<file path="config.mk">
export PLATFORM = asap7
export DESIGN_NAME = wb_arbiter2
export DESIGN_NICKNAME = d
export VERILOG_FILES = /design/src/rtl/wb_arbiter2.sv
export SDC_FILE = /design/constraint.sdc
export NUM_CORES = 1
export LEC_CHECK = 0
export BUFFER_PORTS_ARGS = -buffer_cell BUFx2_ASAP7_75t_R
export CAP_MARGIN = 20
export CORE_ASPECT_RATIO = 1.4
export CORE_MARGIN = 2.5
export CORE_UTILIZATION = 43
export CORNER = BC
export CTS_CLUSTER_SIZE = 16
export DETAILED_ROUTE_END_ITERATION = 10
export PLACE_DENSITY_LB_ADDON = 0.1
export SYNTH_ARGS = -nofsm -noshare
export SYNTH_HDL_FRONTEND = slang
export SYNTH_SLANG_ARGS = --single-unit
</file>
<file path="constraint.sdc">
# times in ps, capacitances in fF
create_clock -name clk_i -period 365 [get_ports clk_i]
set_input_delay 54.75 -clock clk_i [delete_from_list [all_inputs] [get_ports clk_i]]
set_output_delay 54.75 -clock clk_i [all_outputs]
set_load 2 [all_outputs]
</file>
<file path="src/rtl/wb_arbiter2.sv">
// Two-master to one-slave Wishbone B4 pipelined arbiter with round-robin grant per bus cycle.
// Outstanding requests are tracked so late acks are swallowed rather than routed to the wrong master.
module wb_arbiter2 #(
  parameter int unsigned G_ADDR_SIZE    = 8,
  parameter int unsigned G_DATA_SIZE    = 16,
  parameter int unsigned G_DRAIN_CYCLES = 4
) (
  input  logic                   clk_i,
  input  logic                   rst_i,
  input  logic                   s0_wb_cyc_i,
  input  logic                   s0_wb_stb_i,
  output logic                   s0_wb_stall_o,
  output logic                   s0_wb_ack_o,
  input  logic                   s0_wb_we_i,
  input  logic [G_ADDR_SIZE-1:0] s0_wb_addr_i,
  input  logic [G_DATA_SIZE-1:0] s0_wb_data_i,
  output logic [G_DATA_SIZE-1:0] s0_wb_data_o,
  input  logic                   s1_wb_cyc_i,
  input  logic                   s1_wb_stb_i,
  output logic                   s1_wb_stall_o,
  output logic                   s1_wb_ack_o,
  input  logic                   s1_wb_we_i,
  input  logic [G_ADDR_SIZE-1:0] s1_wb_addr_i,
  input  logic [G_DATA_SIZE-1:0] s1_wb_data_i,
  output logic [G_DATA_SIZE-1:0] s1_wb_data_o,
  output logic                   m_wb_cyc_o,
  output logic                   m_wb_stb_o,
  input  logic                   m_wb_stall_i,
  input  logic                   m_wb_ack_i,
  output logic                   m_wb_we_o,
  output logic [G_ADDR_SIZE-1:0] m_wb_addr_o,
  output logic [G_DATA_SIZE-1:0] m_wb_data_o,
  input  logic [G_DATA_SIZE-1:0] m_wb_data_i
);

  localparam int unsigned CNT_W      = 4;
  localparam int unsigned DRAIN_W    = (G_DRAIN_CYCLES < 2) ? 1 : $clog2(G_DRAIN_CYCLES + 1);
  localparam logic [CNT_W-1:0]   CNT_MAX    = CNT_W'(15);
  localparam logic [DRAIN_W-1:0] DRAIN_LOAD = DRAIN_W'(G_DRAIN_CYCLES);

  typedef enum logic [1:0] {
    ST_IDLE  = 2'd0,
    ST_GNT0  = 2'd1,
    ST_GNT1  = 2'd2,
    ST_DRAIN = 2'd3
  } state_t;

  state_t             state_q, state_d;
  logic               last_grant_q, last_grant_d;
  logic [CNT_W-1:0]   outstanding_q, outstanding_d;
  logic [DRAIN_W-1:0] drain_cnt_q, drain_cnt_d;

  logic sat;
  logic req_acc;
  logic ack_cnt;
  logic fwd_ack;

  // A full counter blocks further strobes from reaching the slave.
  assign sat     = (outstanding_q == CNT_MAX);
  assign req_acc = m_wb_cyc_o & m_wb_stb_o & ~m_wb_stall_i;
  assign ack_cnt = m_wb_ack_i & (state_q != ST_IDLE) & (outstanding_q != '0);
  assign fwd_ack = m_wb_ack_i & ((state_q == ST_GNT0) | (state_q == ST_GNT1));

  // Datapath steering: granted master passes straight through, everyone else is stalled.
  always_comb begin
    m_wb_cyc_o    = 1'b0;
    m_wb_stb_o    = 1'b0;
    m_wb_we_o     = 1'b0;
    m_wb_addr_o   = '0;
    m_wb_data_o   = '0;
    s0_wb_stall_o = 1'b1;
    s0_wb_ack_o   = 1'b0;
    s0_wb_data_o  = '0;
    s1_wb_stall_o = 1'b1;
    s1_wb_ack_o   = 1'b0;
    s1_wb_data_o  = '0;
    case (state_q)
      ST_GNT0: begin
        m_wb_cyc_o    = s0_wb_cyc_i;
        m_wb_stb_o    = s0_wb_stb_i & ~sat;
        m_wb_we_o     = s0_wb_we_i;
        m_wb_addr_o   = s0_wb_addr_i;
        m_wb_data_o   = s0_wb_data_i;
        s0_wb_stall_o = m_wb_stall_i | sat;
        s0_wb_ack_o   = m_wb_ack_i;
        s0_wb_data_o  = m_wb_data_i;
      end
      ST_GNT1: begin
        m_wb_cyc_o    = s1_wb_cyc_i;
        m_wb_stb_o    = s1_wb_stb_i & ~sat;
        m_wb_we_o     = s1_wb_we_i;
        m_wb_addr_o   = s1_wb_addr_i;
        m_wb_data_o   = s1_wb_data_i;
        s1_wb_stall_o = m_wb_stall_i | sat;
        s1_wb_ack_o   = m_wb_ack_i;
        s1_wb_data_o  = m_wb_data_i;
      end
      default: ;
    endcase
  end

  // Arbitration, outstanding tracking and drain timeout.
  always_comb begin
    state_d       = state_q;
    last_grant_d  = last_grant_q;
    drain_cnt_d   = drain_cnt_q;
    outstanding_d = outstanding_q;

    if (req_acc && !ack_cnt) begin
      outstanding_d = outstanding_q + CNT_W'(1);
    end else if (!req_acc && ack_cnt) begin
      outstanding_d = outstanding_q - CNT_W'(1);
    end

    case (state_q)
      ST_IDLE: begin
        if (s0_wb_cyc_i && s1_wb_cyc_i) begin
          state_d = last_grant_q ? ST_GNT0 : ST_GNT1;
        end else if (s0_wb_cyc_i) begin
          state_d = ST_GNT0;
        end else if (s1_wb_cyc_i) begin
          state_d = ST_GNT1;
        end
      end
      ST_GNT0: begin
        if (!s0_wb_cyc_i) begin
          last_grant_d = 1'b0;
          if (outstanding_d != '0) begin
            state_d     = ST_DRAIN;
            drain_cnt_d = DRAIN_LOAD;
          end else if (s1_wb_cyc_i) begin
            state_d = ST_GNT1;
          end else begin
            state_d = ST_IDLE;
          end
        end
      end
      ST_GNT1: begin
        if (!s1_wb_cyc_i) begin
          last_grant_d = 1'b1;
          if (outstanding_d != '0) begin
            state_d     = ST_DRAIN;
            drain_cnt_d = DRAIN_LOAD;
          end else if (s0_wb_cyc_i) begin
            state_d = ST_GNT0;
          end else begin
            state_d = ST_IDLE;
          end
        end
      end
      ST_DRAIN: begin
        drain_cnt_d = (drain_cnt_q != '0) ? drain_cnt_q - DRAIN_W'(1) : '0;
        if ((outstanding_d == '0) || (drain_cnt_d == '0)) begin
          state_d       = ST_IDLE;
          outstanding_d = '0;
          drain_cnt_d   = '0;
        end
      end
      default: state_d = ST_IDLE;
    endcase
  end

  always_ff @(posedge clk_i or posedge rst_i) begin
    if (rst_i) begin
      state_q       <= ST_IDLE;
      last_grant_q  <= 1'b1;
      outstanding_q <= '0;
      drain_cnt_q   <= '0;
    end else begin
      state_q       <= state_d;
      last_grant_q  <= last_grant_d;
      outstanding_q <= outstanding_d;
      drain_cnt_q   <= drain_cnt_d;
    end
  end

  // An ack handed to the owner must match a request it has issued.
  ack_never_exceeds_req: assert property (
    @(posedge clk_i) disable iff (rst_i)
    fwd_ack |-> ((outstanding_q != '0) || req_acc)
  );

endmodule

</file>
; ---- Word level (Yosys, flattened, before mapping)
; Cells that the tools add are included.
[op_classes]
add_sub_neg = 3
n_eq_ne = 8
n_mux = 36
bitwise = 9
n_reduce_logical = 18
[ops]
columns = operator, n
row1 = $mux 16, 2
row2 = $pmux 16 s2, 1
row3 = $mux 2, 10
row4 = $mux 4, 4
row5 = $pmux 8 s2, 1
row6 = $mux 3, 5
row7 = $pmux 3 s3, 1
row8 = $pmux 1 s2, 4
row9 = $pmux 2 s4, 1
row10 = $reduce_bool 4->1, 2
row11 = $mux 1, 7
row12 = $and 1x1->1, 6
row13 = $ne 2x2->1 const B, 3
row14 = $reduce_and 3->1, 2
row15 = $reduce_bool 3->1, 2
row16 = $add 4x1->4 const B, 1
row17 = $eq 2x2->1 const B, 2
row18 = $eq 4x4->1 const B, 1
row19 = $logic_not 4->1, 1
row20 = $ne 4x4->1 const B, 1
row21 = $reduce_and 4->1, 1
row22 = $reduce_bool 2->1, 2
row23 = $sub 4x1->4 const B, 1
row24 = $logic_and 1x1->1, 3
row25 = other kinds (8), 10
[totals]
reg_bits = 10
input_bits = 74
word_cells = 78

; ---- Longest topological paths before layout
; Gate-level depths: netlist (run 1).
[logic_depth]
ltp_word = 14
ltp_mapped = 7
ltp_nobuf = 6

; ---- Least setup slack after synthesis (run 1)
; OpenSTA, ideal clock, no wires.
[synth_timing]
path_kind = in2reg
startpoint = input port s1_wb_cyc_i
endpoint = register outstanding_q[3]
arrival_time_ps = 185.1
required_time_ps = 350.3
path_slack_ps = 165.2
stages = 6
path_buffers = 0
path_cell_list = AND3x1 -> AO32x2 -> AO211x2 -> AOI211x1 -> AO221x1 -> INVx1
[synth_via]
elab_chain_len = 11
[synth_lines]
columns = item, line
row1 = start: declaration, 18  ; input logic s1_wb_cyc_i,
row2 = $pmux 1 s2 *, 77  ; case (state_q)
row3 = $and 1x1->1 * (2 in a row), 60  ; assign req_acc = m_wb_cyc_o & m_wb_stb_o & ~m_wb_stall_i;
row4 = $logic_not 1->1, 111  ; end else if (!req_acc && ack_cnt) begin
row5 = $logic_and 1x1->1, 111
row6 = $mux 4, 111
row7 = $mux 4 *, 109  ; if (req_acc && !ack_cnt) begin
row8 = $logic_not 4->1, 153  ; if ((outstanding_d == '0) || (drain_cnt_d == '0)) begin
row9 = $logic_or 1x1->1, 153
row10 = $mux 4, 153
row11 = $mux 4 *, 115  ; case (state_q)
row12 = named net outstanding_d[3], 50  ; logic [CNT_W-1:0] outstanding_q, outstanding_d;
row13 = end signal: assignment, 172  ; outstanding_q <= outstanding_d;
row14 = end: declaration, 50
; The timed path passes the listed nets; every way through them passes the cells marked *.
; A chain may end at the register's enable or synchronous reset.

; ---- Worst setup path in the final report (run 1)
[layout_timing]
startpoint = register state_q[1]
endpoint = output port m_wb_stb_o
[layout_via]
elab_chain_len = 2
[layout_lines]
columns = item, line
row1 = start: declaration, 48  ; state_t state_q, state_d;
row2 = start signal: assignment, 170  ; state_q <= state_d;
row3 = $eq 2x2->1 / $eq 2x1->1 (equally long branches), 77
row4 = $pmux 1 s2 *, 77
row5 = end: declaration, 27  ; output logic m_wb_stb_o,
; Mark *: on every way between the ends. The rest lies on a longest branch, timed or not.

==> results of run 1 <==
[worst paths after layout]
kind                            depth (start not counted)                    endpoint  slack (ps)                  startpoint
worst max-delay path                                    5                  m_wb_stb_o          62      state_q[1]$_DFFE_PP0P_
worst min-delay path                                    2  drain_cnt_q[1]$_DFFE_PP0P_          37                       rst_i
worst max register to register                          7  outstanding_q[3]$_DFF_PP0_         101      state_q[0]$_DFFE_PP0P_
worst min register to register                          1  drain_cnt_q[2]$_DFFE_PP0P_          43  drain_cnt_q[2]$_DFFE_PP0P_
max in group asynchronous                               2    last_grant_q$_DFFE_PP1P_         295                       rst_i
min in group clk_i                                      1  drain_cnt_q[2]$_DFFE_PP0P_          43  drain_cnt_q[2]$_DFFE_PP0P_
[registers in the layout, indices dropped and copies added (netlist names)]
signal         cells
last_grant_q       1
state_q            2
outstanding_q      4
drain_cnt_q        3
[Yosys cell counts (all sizes together)]
| master | instances | share of area (%) |
|---|---|---|
| TIEHI | 1 | 0.22 |
| AO31 | 1 | 1.2 |
| NAND2 | 8 | 3.6 |
| BUF | 14 | 6.0 |
| AND2 | 8 | 3.9 |
| AO22 | 26 | 18 |
| AO32 | 2 | 1.3 |
| AO21 | 9 | 4.0 |
| AO221 | 2 | 1.5 |
| OR3 | 2 | 0.90 |
| OA211 | 4 | 2.4 |
| AOI211 | 2 | 1.8 |
| INV | 11 | 2.8 |
| NOR2 | 6 | 2.7 |
| XNOR2 | 1 | 0.82 |
| MAJ | 1 | 0.67 |
| DFFASRHQN | 10 | 19 |
| OAI22 | 1 | 0.75 |
| OR4 | 1 | 0.52 |
| OR2 | 6 | 2.7 |
| AO211 | 1 | 1.2 |
| AOI21 | 2 | 1.2 |
| AND4 | 1 | 0.52 |
| OA21 | 3 | 1.6 |
| OA22 | 2 | 1.5 |
| AND3 | 38 | 17 |
| OR5 | 1 | 0.60 |
| XOR2 | 2 | 1.6 |
[power by group]
| group | leakage (uW) | total, uW | internal [uW] | switching (uW) |
|---|---|---|---|---|
| sequential | 0.00114 | 104 | 65.5 | 39.0 |
| combinational | 0.0156 | 530 | 262 | 267 |
| clock | 0.000283 | 38.2 | 23.2 | 15.0 |
[cell families (layout without fill, tap and decap cells)]
kind of cell    count (synthesis)  in the layout  share of synthesized area, %
xor+xnor                        3              3                          2.47
flops                          10             10                          19.4
compound gates                 55             55                          35.9
other cells                     1             10                         0.224
simple gates                   71             71                          32.5
buf+inv                        25            153                          8.83
fa+ha+maj                       1              1                         0.673
[stage by stage]
stage               instances  hold slack [ps]
floorplan                 175             40.0
global placement          355             41.8
detailed placement        355             42.4
CTS                       359             37.0
global route              359             35.9
finish                    359             37.1
[critical path: cells and delay by family (launching register included)]
kind            cells  cell delay (ps)
simple gates        2               57
compound gates      1               28
buf+inv             2               49
flops               1               80
[layout make-up]
cell class | count | area, um2 | share of cell area (%)
clock buffers | 4 | 0.394 | 1.28
inverters | 11 | 0.554 | 1.80
multi-input cells | 130 | 13.9 | 45.2
flip-flops and latches | 10 | 3.79 | 12.3
well taps | 56 | 1.63 | 5.30
tie cells | 10 | 0.437 | 1.42
repair buffers | 138 | 10.1 | 32.7
[per-layer routing]
layer  vias to the layer above  wire length (um)
M1                         883                 -
M2                        1120               251
M3                         217               365
M4                          68               187
M5                           0                92
M6                           0                 0
M7                           -                 0
[cell usage in the layout (no fill, tap or decap), types with 2 or more instances in the layout]
cell         instances
OA22x2               2
OR2x2                6
OA21x2               3
BUFx2              139
AO221x1              2
AND2x2               7
OR3x1                2
NOR2x1               6
XOR2x2               2
AOI211x1             2
BUFx3                2
AOI21x1              2
TIEHIx1             10
NAND2x1              8
AND3x1              38
INVx1                9
AO22x1              26
DFFASRHQNx1         10
OA211x2              4
AO21x1               9
==> results.sh, run 1 <==
export IMPL_arrival_ps=249
export IMPL_cts_hold_buf=0
export IMPL_ir_worst_vdd_mv=10.2
export IMPL_fmax_ghz=3.30
export IMPL_dr_total_vias=2288
export IMPL_routabilityCongestion=0.523
export IMPL_fin_crit_ps=303
export IMPL_wl_per_cell_um=2.50
export IMPL_area_growth_pct=58.2
export IMPL_vias_per_cell=6.37
export IMPL_worstSetupStartpointType="flop"
export IMPL_place_ws_ps=96.9
export IMPL_coreArea_um2=42.5
export IMPL_fill_cells=257
export IMPL_dr_pass1_iters=4
export IMPL_seq_area_frac_synth_pct=19.4
export IMPL_power_per_cell_area_nw_per_um2=21800
export IMPL_setup_viol=0
export IMPL_hold_class="input port to asynchronous set/reset pin"
export IMPL_post_cts_setup_buffers=0
export IMPL_slowest_delay_ps=80
export IMPL_num_nets_final=378
export IMPL_drive_gt1_share_pct=57.4
export IMPL_slew_violations=0
export IMPL_outcome="complete, no violations"
export IMPL_skew_ps=1.81
export IMPL_drt_iter0_markers=93
export IMPL_dieArea_um2=139
export IMPL_initial_core_util_pct=45.9
export IMPL_cts_resized_gates=0
export IMPL_synth_seq_cells=10
export IMPL_totalPowerFinal_uw=672
export IMPL_synth_cells=166
export IMPL_antenna_cells=0
export IMPL_finalHoldViolations=0
export IMPL_final_area_um2=30.8
export IMPL_clk_pin_slew_ps=15
export IMPL_end_kind="output pin"
export IMPL_cts_tree="done"
export IMPL_cp_max_fo=27
export IMPL_h_tree_depth=1
export IMPL_finalWirelength_um=897
export IMPL_root_buffer="BUFx2"
export IMPL_rsz0062_at_grt="no"
export IMPL_rows=28
export IMPL_use_m3_pct=13.3
export IMPL_grt_most_used_layer="M3"
export IMPL_required_ps=310
export IMPL_syn_area_um2=19.5
export IMPL_fin_util_pct=72.6
export IMPL_boundaryPins=137
export IMPL_grt_max_degree=29
export IMPL_min_period_over_period_pct=83.1
export IMPL_crit_top_cell="AND2x2"
export IMPL_cts_sinks=10
export IMPL_drt_antenna_violating_nets=0
export IMPL_grt_first_pass_wirelength_um=1310
export IMPL_ys_types=33
export IMPL_path_cells="INVx3 -> AND2x2 -> AO22x1 -> AND2x2 -> BUFx2"
export IMPL_cp_slowest_cell="DFFASRHQNx1"
export IMPL_maxSlewHeadroom_pct=71.3
export IMPL_clk_latency_ps=30
export IMPL_cts_path_max_buffers=2
export IMPL_cts_buffers=3
export IMPL_cap_violations=0
export IMPL_track_usage_pct=7.62
export IMPL_dp_hpwl_um=787
export IMPL_use_m2_pct=12.7
export IMPL_syn_area_per_cell_um2=0.117
export IMPL_critPathKind="flop to output pin"
export IMPL_die_height_um=13.0
export IMPL_worstMarginPinSlew_ps=91.8
export IMPL_final_setup_tns_ps=0
export IMPL_setup_slack_ps=61.6
export IMPL_overflow=0
export IMPL_yosys_warnings=1
export IMPL_grt_pass1_vias=2214
export IMPL_port_buffer_count=136
export IMPL_grtUsagem4_pct=7.28
export IMPL_die_width_um=10.7
export IMPL_power_leakage_uw=0.0170
export IMPL_drc_errors=0
export IMPL_postPlaceCellArea_um2=30.4
Note: power is estimated with default switching activity, not from simulation.
==> run 2, diff against run 1 <==
- ABC_AREA: unset -> 1
- clock period: 365 -> 295 ps (I/O delays scaled with it)
==> run 2 against run 1 <==
Synthesized cell count grew 18%. Wire length shrank 0.45%. Die area grew 9.7%. Clock power grew 21%. Sequential share of layout area shrank 1.2 points. Sequential cell count is the same. Clock-buffer cell count is the same. Largest cell class unchanged. Largest power group unchanged.
==> results.sh, run 2 <==
export IMPL_yosys_warnings=1
export IMPL_outcome="complete, no violations"
export IMPL_postPlaceCellArea_um2=33.8
export IMPL_internal_power_uw=451
export IMPL_netlist_area_leader_share_pct=16.6
export IMPL_cts_tree="done"
export IMPL_post_cts_setup_buffers=0
export IMPL_drc_errors=0
export IMPL_setup_slack_ps=14.2
export IMPL_dp_hpwl_um=805
export IMPL_combinationalPowerShare_pct=83.5
export IMPL_setup_viol=0
export IMPL_path_delay_family="simple AND/OR/NAND/NOR gates"
export IMPL_skew_ps=1.89
export IMPL_port_buffer_count=136
export IMPL_clk_latency_ps=29
export IMPL_fmax_ghz=3.56
export IMPL_fin_util_pct=67.0
export IMPL_p_seq_share_pct=11.7
export IMPL_root_buffer="BUFx2"
export IMPL_synth_cells=196
export IMPL_min_period_over_period_pct=95.2
export IMPL_rsz0062_at_grt="no"
export IMPL_track_usage_pct=6.75
export IMPL_mostFrequentLayoutCells="BUFx2, AND3x1, AO22x1"
export IMPL_async_flop_share_pct=100
export IMPL_initial_core_util_pct=44.7
export IMPL_slowest_delay_ps=47
export IMPL_cts_resized_gates=0
export IMPL_required_ps=312
export IMPL_synth_main_ff_cell="DFFASRHQNx1"
export IMPL_hold_class="input port to asynchronous set/reset pin"
export IMPL_boundaryPins=137
export IMPL_synth_common_cells="AND3x1, AO22x1, NAND2x1"
export IMPL_num_nets_final=411
export IMPL_crit_top_cell="AOI21x1"
export IMPL_area_growth_pct=49.9
export IMPL_cts_sinks=10
export IMPL_final_setup_tns_ps=0
export IMPL_drive_gt1_share_pct=50.3
export IMPL_dieArea_um2=152
export IMPL_die_width_um=11.2
export IMPL_final_common_cell="BUFx2"
export IMPL_worstSetupStartpointType="flop"
export IMPL_routabilityCongestion=0.584
export IMPL_grt_first_pass_wirelength_um=1290
export IMPL_yosys_area_top_type="DFFASRHQNx1"
export IMPL_cp_max_fo=21
export IMPL_place_ws_ps=17.4
export IMPL_worst_path_stages=13
export IMPL_h_tree_depth=1
export IMPL_regMostFlops="outstanding_q"
export IMPL_path_cells="BUFx6f -> INVx8 -> NAND2x2 -> NOR2x1 -> OAI21x1 -> NOR2x1 -> NAND2x2 -> NAND2x1 -> XOR2x2 -> NOR2x2 -> AOI21x1 -> AOI21x1 -> AOI21x1"
export IMPL_power_per_cell_area_nw_per_um2=28100
export IMPL_seq_area_frac_synth_pct=16.6
export IMPL_wl_per_cell_um=2.24
export IMPL_cts_path_max_buffers=2
export IMPL_switching_share_pct=53.1
export IMPL_reg_top3="outstanding_q (4), drain_cnt_q (3), state_q (2)"
export IMPL_power_leakage_uw=0.0191
export IMPL_synth_seq_cells=10
export IMPL_cts_buffers=3
export IMPL_cp_slowest_cell="DFFASRHQNx1"
export IMPL_finalWirelength_um=893
export IMPL_overflow=0
export IMPL_grt_max_degree=27
export IMPL_arrival_ps=298
export IMPL_coreArea_um2=51.1
export IMPL_ys_types=24
export IMPL_drt_antenna_violating_nets=0
export IMPL_final_area_um2=34.2
export IMPL_ir_worst_vdd_mv=3.80
export IMPL_clkPwrFrac_pct=4.8
export IMPL_p_switching_uw=511
export IMPL_antenna_cells=0
export IMPL_dr_total_vias=2357
export IMPL_dr_pass1_iters=3
export IMPL_grt_pass1_vias=2282
export IMPL_path_buf_inv=2
export IMPL_drt_iter0_markers=18
export IMPL_synthTopCellsByArea="DFFASRHQNx1, AO22x1, AND3x1, NAND2x1, AOI21x1"
export IMPL_slew_violations=0
export IMPL_finalHoldViolations=0
export IMPL_die_height_um=13.6
export IMPL_fill_cells=354
export IMPL_cts_hold_buf=0
export IMPL_syn_area_um2=22.8
export IMPL_end_kind="flop"
export IMPL_largest_reg_flops=4
export IMPL_critPathKind="flop to flop"
export IMPL_syn_area_per_cell_um2=0.116
export IMPL_yosysMostFrequentCell="AND3x1"
export IMPL_vias_per_cell=5.92
export IMPL_clk_pin_slew_ps=15
export IMPL_fin_crit_ps=281
export IMPL_worstMarginPinSlew_ps=97.4
export IMPL_cap_violations=0
export IMPL_totalPowerFinal_uw=962
export IMPL_maxSlewHeadroom_pct=69.6
export IMPL_ff2ff_path_depth=13
export IMPL_rows=31
run 2: final cells by class:
cell class,count,area (um2),share of cell area (%)
well taps,62,1.81,5.28
repair buffers,142,10.6,30.8
tie cells,10,0.437,1.28
clock buffers,4,0.394,1.15
multi-input cells,149,16.1,47.0
inverters,21,1.15,3.36
flip-flops and latches,10,3.79,11.1
run 2: logic make-up (layout without fill, tap and decap cells):
| kind of cell | after synthesis | in the layout | share of synthesized area, % |
|---|---|---|---|
| simple gates | 89 | 89 | 38.8 |
| flops | 10 | 10 | 16.6 |
| xor+xnor | 2 | 2 | 1.40 |
| other cells | 1 | 10 | 0.192 |
| compound gates | 58 | 58 | 30.3 |
| buf+inv | 36 | 167 | 12.7 |
run 2: power groups by stage:
stage	Combinational, uW	Sequential [uW]	Clock [uW]
floorplan	655	105	0
global placement	808	113	0
detailed placement	810	114	0
CTS	811	112	46.6
global route	842	114	48.7
finish	804	112	46.4
run 2: through the flow:
stage	hold WS [ps]	instances
finish	26.4	398
CTS	27.3	398
global placement	41.3	394
global route	26.3	398
detailed placement	41.8	394
floorplan	38.9	205
run 2: layer usage:
layer | vias to the layer above | wire length, um | share of wire (%) | GRT usage (%)
M5 | 0 | 113 | 13 | 4.39
M2 | 1150 | 268 | 30 | 11.9
M6 | 0 | 0 | 0 | 0
M4 | 75 | 137 | 15 | 4.12
M3 | 181 | 372 | 42 | 12.9
M1 | 951 | - | - | -
M7 | - | 0 | 0 | 0
run 2: worst reg2reg max path: stages, from the launching register on:
cell	delay (ps)
DFFASRHQNx1	47
BUFx6f	22
INVx8	16
NAND2x2	15
NOR2x1	10
OAI21x1	15
NOR2x1	19
NAND2x2	17
NAND2x1	9
XOR2x2	28
NOR2x2	14
AOI21x1	29
AOI21x1	17
AOI21x1	10
run 2: final timing paths:
path / slack (ps) / end / startpoint
worst min register to register: 43 / drain_cnt_q[2]$_DFFE_PP0P_ / drain_cnt_q[2]$_DFFE_PP0P_
max in group asynchronous: 238 / last_grant_q$_DFFE_PP1P_ / rst_i
min in group clk_i: 27 / last_grant_q$_DFFE_PP1P_ / s1_wb_cyc_i
worst max-delay path: 14 / state_q[1]$_DFFE_PP0P_ / state_q[1]$_DFFE_PP0P_
worst max register to register: 14 / state_q[1]$_DFFE_PP0P_ / state_q[1]$_DFFE_PP0P_
worst min-delay path: 26 / outstanding_q[1]$_DFF_PP0_ / rst_i
==> run 3, diff against run 2 <==
- BUFFER_PORTS_ARGS: -buffer_cell BUFx2_ASAP7_75t_R -> -buffer_cell BUFx4_ASAP7_75t_R
==> run 3 against run 2 <==
Setup slack got worse by 1.1 ps. Clock power decreased by 36%. Core utilization grew 8.9 points. Critical endpoint is now state_q[0]$_DFFE_PP0P_. Sequential power about the same. Critical path type unchanged.
==> results.sh, run 3 (synthesis gave the netlist of run 2 again) <==
export IMPL_mostFrequentLayoutCells="BUFx4, AND3x1, AO22x1"
export IMPL_slew_violations=0
export IMPL_reg2reg_to="state_q[0]$_DFFE_PP0P_"
export IMPL_power_per_cell_area_nw_per_um2=27500
export IMPL_track_usage_pct=7.07
export IMPL_h_tree_depth=1
export IMPL_regMostFlops="outstanding_q"
export IMPL_place_ws_ps=13.5
export IMPL_dr_total_vias=2507
export IMPL_hold_depth=2
export IMPL_power_leakage_uw=0.0239
export IMPL_worstHoldStart="s1_wb_cyc_i"
export IMPL_hold_class="input port to flop"
export IMPL_vias_per_cell=6.22
export IMPL_cap_violations=0
export IMPL_cts_path_max_buffers=2
export IMPL_maxSlewHeadroom_pct=69.2
export IMPL_num_nets_final=417
export IMPL_dieArea_um2=152
export IMPL_ff2ff_path_depth=13
export IMPL_drive_gt1_share_pct=51.3
export IMPL_dp_hpwl_um=833
export IMPL_r2r_start="state_q[1]$_DFFE_PP0P_"
export IMPL_ir_worst_vdd_mv=4.83
export IMPL_setup_viol=0
export IMPL_drt_iter0_markers=30
export IMPL_die_width_um=11.2
export IMPL_grt_first_pass_wirelength_um=1340
export IMPL_worstSetupStartpointType="flop"
export IMPL_die_height_um=13.6
export IMPL_final_common_cell="BUFx4"
export IMPL_rows=31
export IMPL_grt_pass1_vias=2251
export IMPL_drc_errors=0
export IMPL_timing_hold_ws_ps=30.2
export IMPL_fin_crit_ps=282
export IMPL_area_growth_pct=69.9
export IMPL_cts_buffers=3
export IMPL_coreArea_um2=51.1
export IMPL_arrival_ps=298
export IMPL_final_setup_tns_ps=0
export IMPL_overflow=0
export IMPL_outcome="complete, no violations"
export IMPL_cts_hold_buf=0
export IMPL_internal_power_uw=546
export IMPL_end_kind="flop"
export IMPL_required_ps=311
export IMPL_largest_reg_flops=4
export IMPL_reg_top3="outstanding_q (4), drain_cnt_q (3), state_q (2)"
export IMPL_rsz0062_at_grt="no"
export IMPL_worstMarginPinSlew_ps=98.5
export IMPL_dr_pass1_iters=4
export IMPL_cp_slowest_cell="DFFASRHQNx1"
export IMPL_port_buffer_count=136
export IMPL_setup_slack_ps=13.1
export IMPL_combinationalPowerShare_pct=86.6
export IMPL_slowest_delay_ps=49
export IMPL_cts_sinks=10
export IMPL_wl_per_cell_um=2.35
export IMPL_path_cells="BUFx6f -> INVx8 -> NAND3x1 -> NAND2x1 -> NAND2x1 -> NOR2x1 -> NAND2x2 -> NAND2x1 -> XOR2x2 -> NOR2x2 -> AOI21x1 -> AOI21x1 -> AOI21x1"
export IMPL_antenna_cells=0
export IMPL_skew_ps=1.66
export IMPL_root_buffer="BUFx2"
export IMPL_fin_util_pct=75.9
export IMPL_grt_max_degree=27
export IMPL_min_period_over_period_pct=95.6
export IMPL_clk_pin_slew_ps=12
export IMPL_finalWirelength_um=946
export IMPL_p_seq_share_pct=10.6
export IMPL_whs_endpoint="last_grant_q$_DFFE_PP1P_"
export IMPL_critPathKind="flop to flop"
export IMPL_finalHoldViolations=0
export IMPL_boundaryPins=137
export IMPL_ff2ff_setup_slack_ps=13
export IMPL_routabilityCongestion=0.579
export IMPL_clk_latency_ps=29
export IMPL_cts_tree="done"
export IMPL_switching_share_pct=48.9
export IMPL_initial_core_util_pct=44.7
export IMPL_cp_max_fo=21
export IMPL_clkPwrFrac_pct=2.8
export IMPL_fmax_ghz=3.55
export IMPL_drt_antenna_violating_nets=0
export IMPL_p_switching_uw=522
==> run 3: cell types whose count changed in the layout (fill, tap and decap cells not counted), sizes merged <==
cell,previous run,this run
BUF,146,151
==> run 3: what timing repair did <==
item | 4_1_cts | 5_1_grt
resized for setup | 0 | 1
endpoints found under the setup margin | 0 | 6
setup buffers | 0 | 6
==> run 3: cell type report <==
cell class	count	area (um2)
Sequential cell	10	3.79
Fill cell	312	12.3
Inverter	21	1.15
Tie cell	10	0.437
Timing Repair Buffer	148	15.1
Clock buffer	3	0.219
Multi-Input combinational cell	149	16.2
Tap cell	62	1.81
==> run 3: how the worst max path moves through the flow <==
stage                              to                    from  cells past startpoint
2_1_floorplan  state_q[0]$_DFFE_PP0P_  state_q[1]$_DFFE_PP0P_                     13
3_3_place_gp   state_q[1]$_DFFE_PP0P_  state_q[1]$_DFFE_PP0P_                     13
3_5_place_dp   state_q[0]$_DFFE_PP0P_  state_q[1]$_DFFE_PP0P_                     13
4_1_cts        state_q[0]$_DFFE_PP0P_  state_q[1]$_DFFE_PP0P_                     13
5_1_grt        state_q[0]$_DFFE_PP0P_  state_q[1]$_DFFE_PP0P_                     13
6_report       state_q[0]$_DFFE_PP0P_  state_q[1]$_DFFE_PP0P_                     13
==> run 3: through the flow <==
step / instance area [um2] / power, uW / instances
after global routing: 38.8 / 1110 / 403
after global placement: 37.7 / 1000 / 393
final: 38.8 / 1070 / 403
after CTS: 37.9 / 1040 / 396
after detailed placement: 37.7 / 1010 / 393
after floorplan: 23.2 / 761 / 205
==> run 3: worst max-delay path, delay by kind of cell, from the launching register on <==
kind	cells	cell delay, ps
and+or+nand+nor	7	97
AOI/OAI and AO/OA	3	56
DFF	1	49
buffers and inverters	2	33
xor gates and xnor gates	1	28
==> run 3: power groups by stage <==
| stage | Combinational (uW) | Sequential, uW | Clock, uW |
|---|---|---|---|
| after floorplan | 655 | 105 | 0 |
| after global placement | 889 | 113 | 0 |
| after detailed placement | 894 | 113 | 0 |
| after CTS | 896 | 112 | 29.4 |
| after global routing | 964 | 115 | 31.5 |
| final | 925 | 113 | 29.7 |
==> run 3: layer usage <==
layer	global-route usage, %	routed length, um	vias up
M5	4.28	116	0
M1	-	-	961
M7	0	0	-
M2	12.6	290	1267
M3	13.4	392	202
M6	0	0	0
M4	4.51	146	77
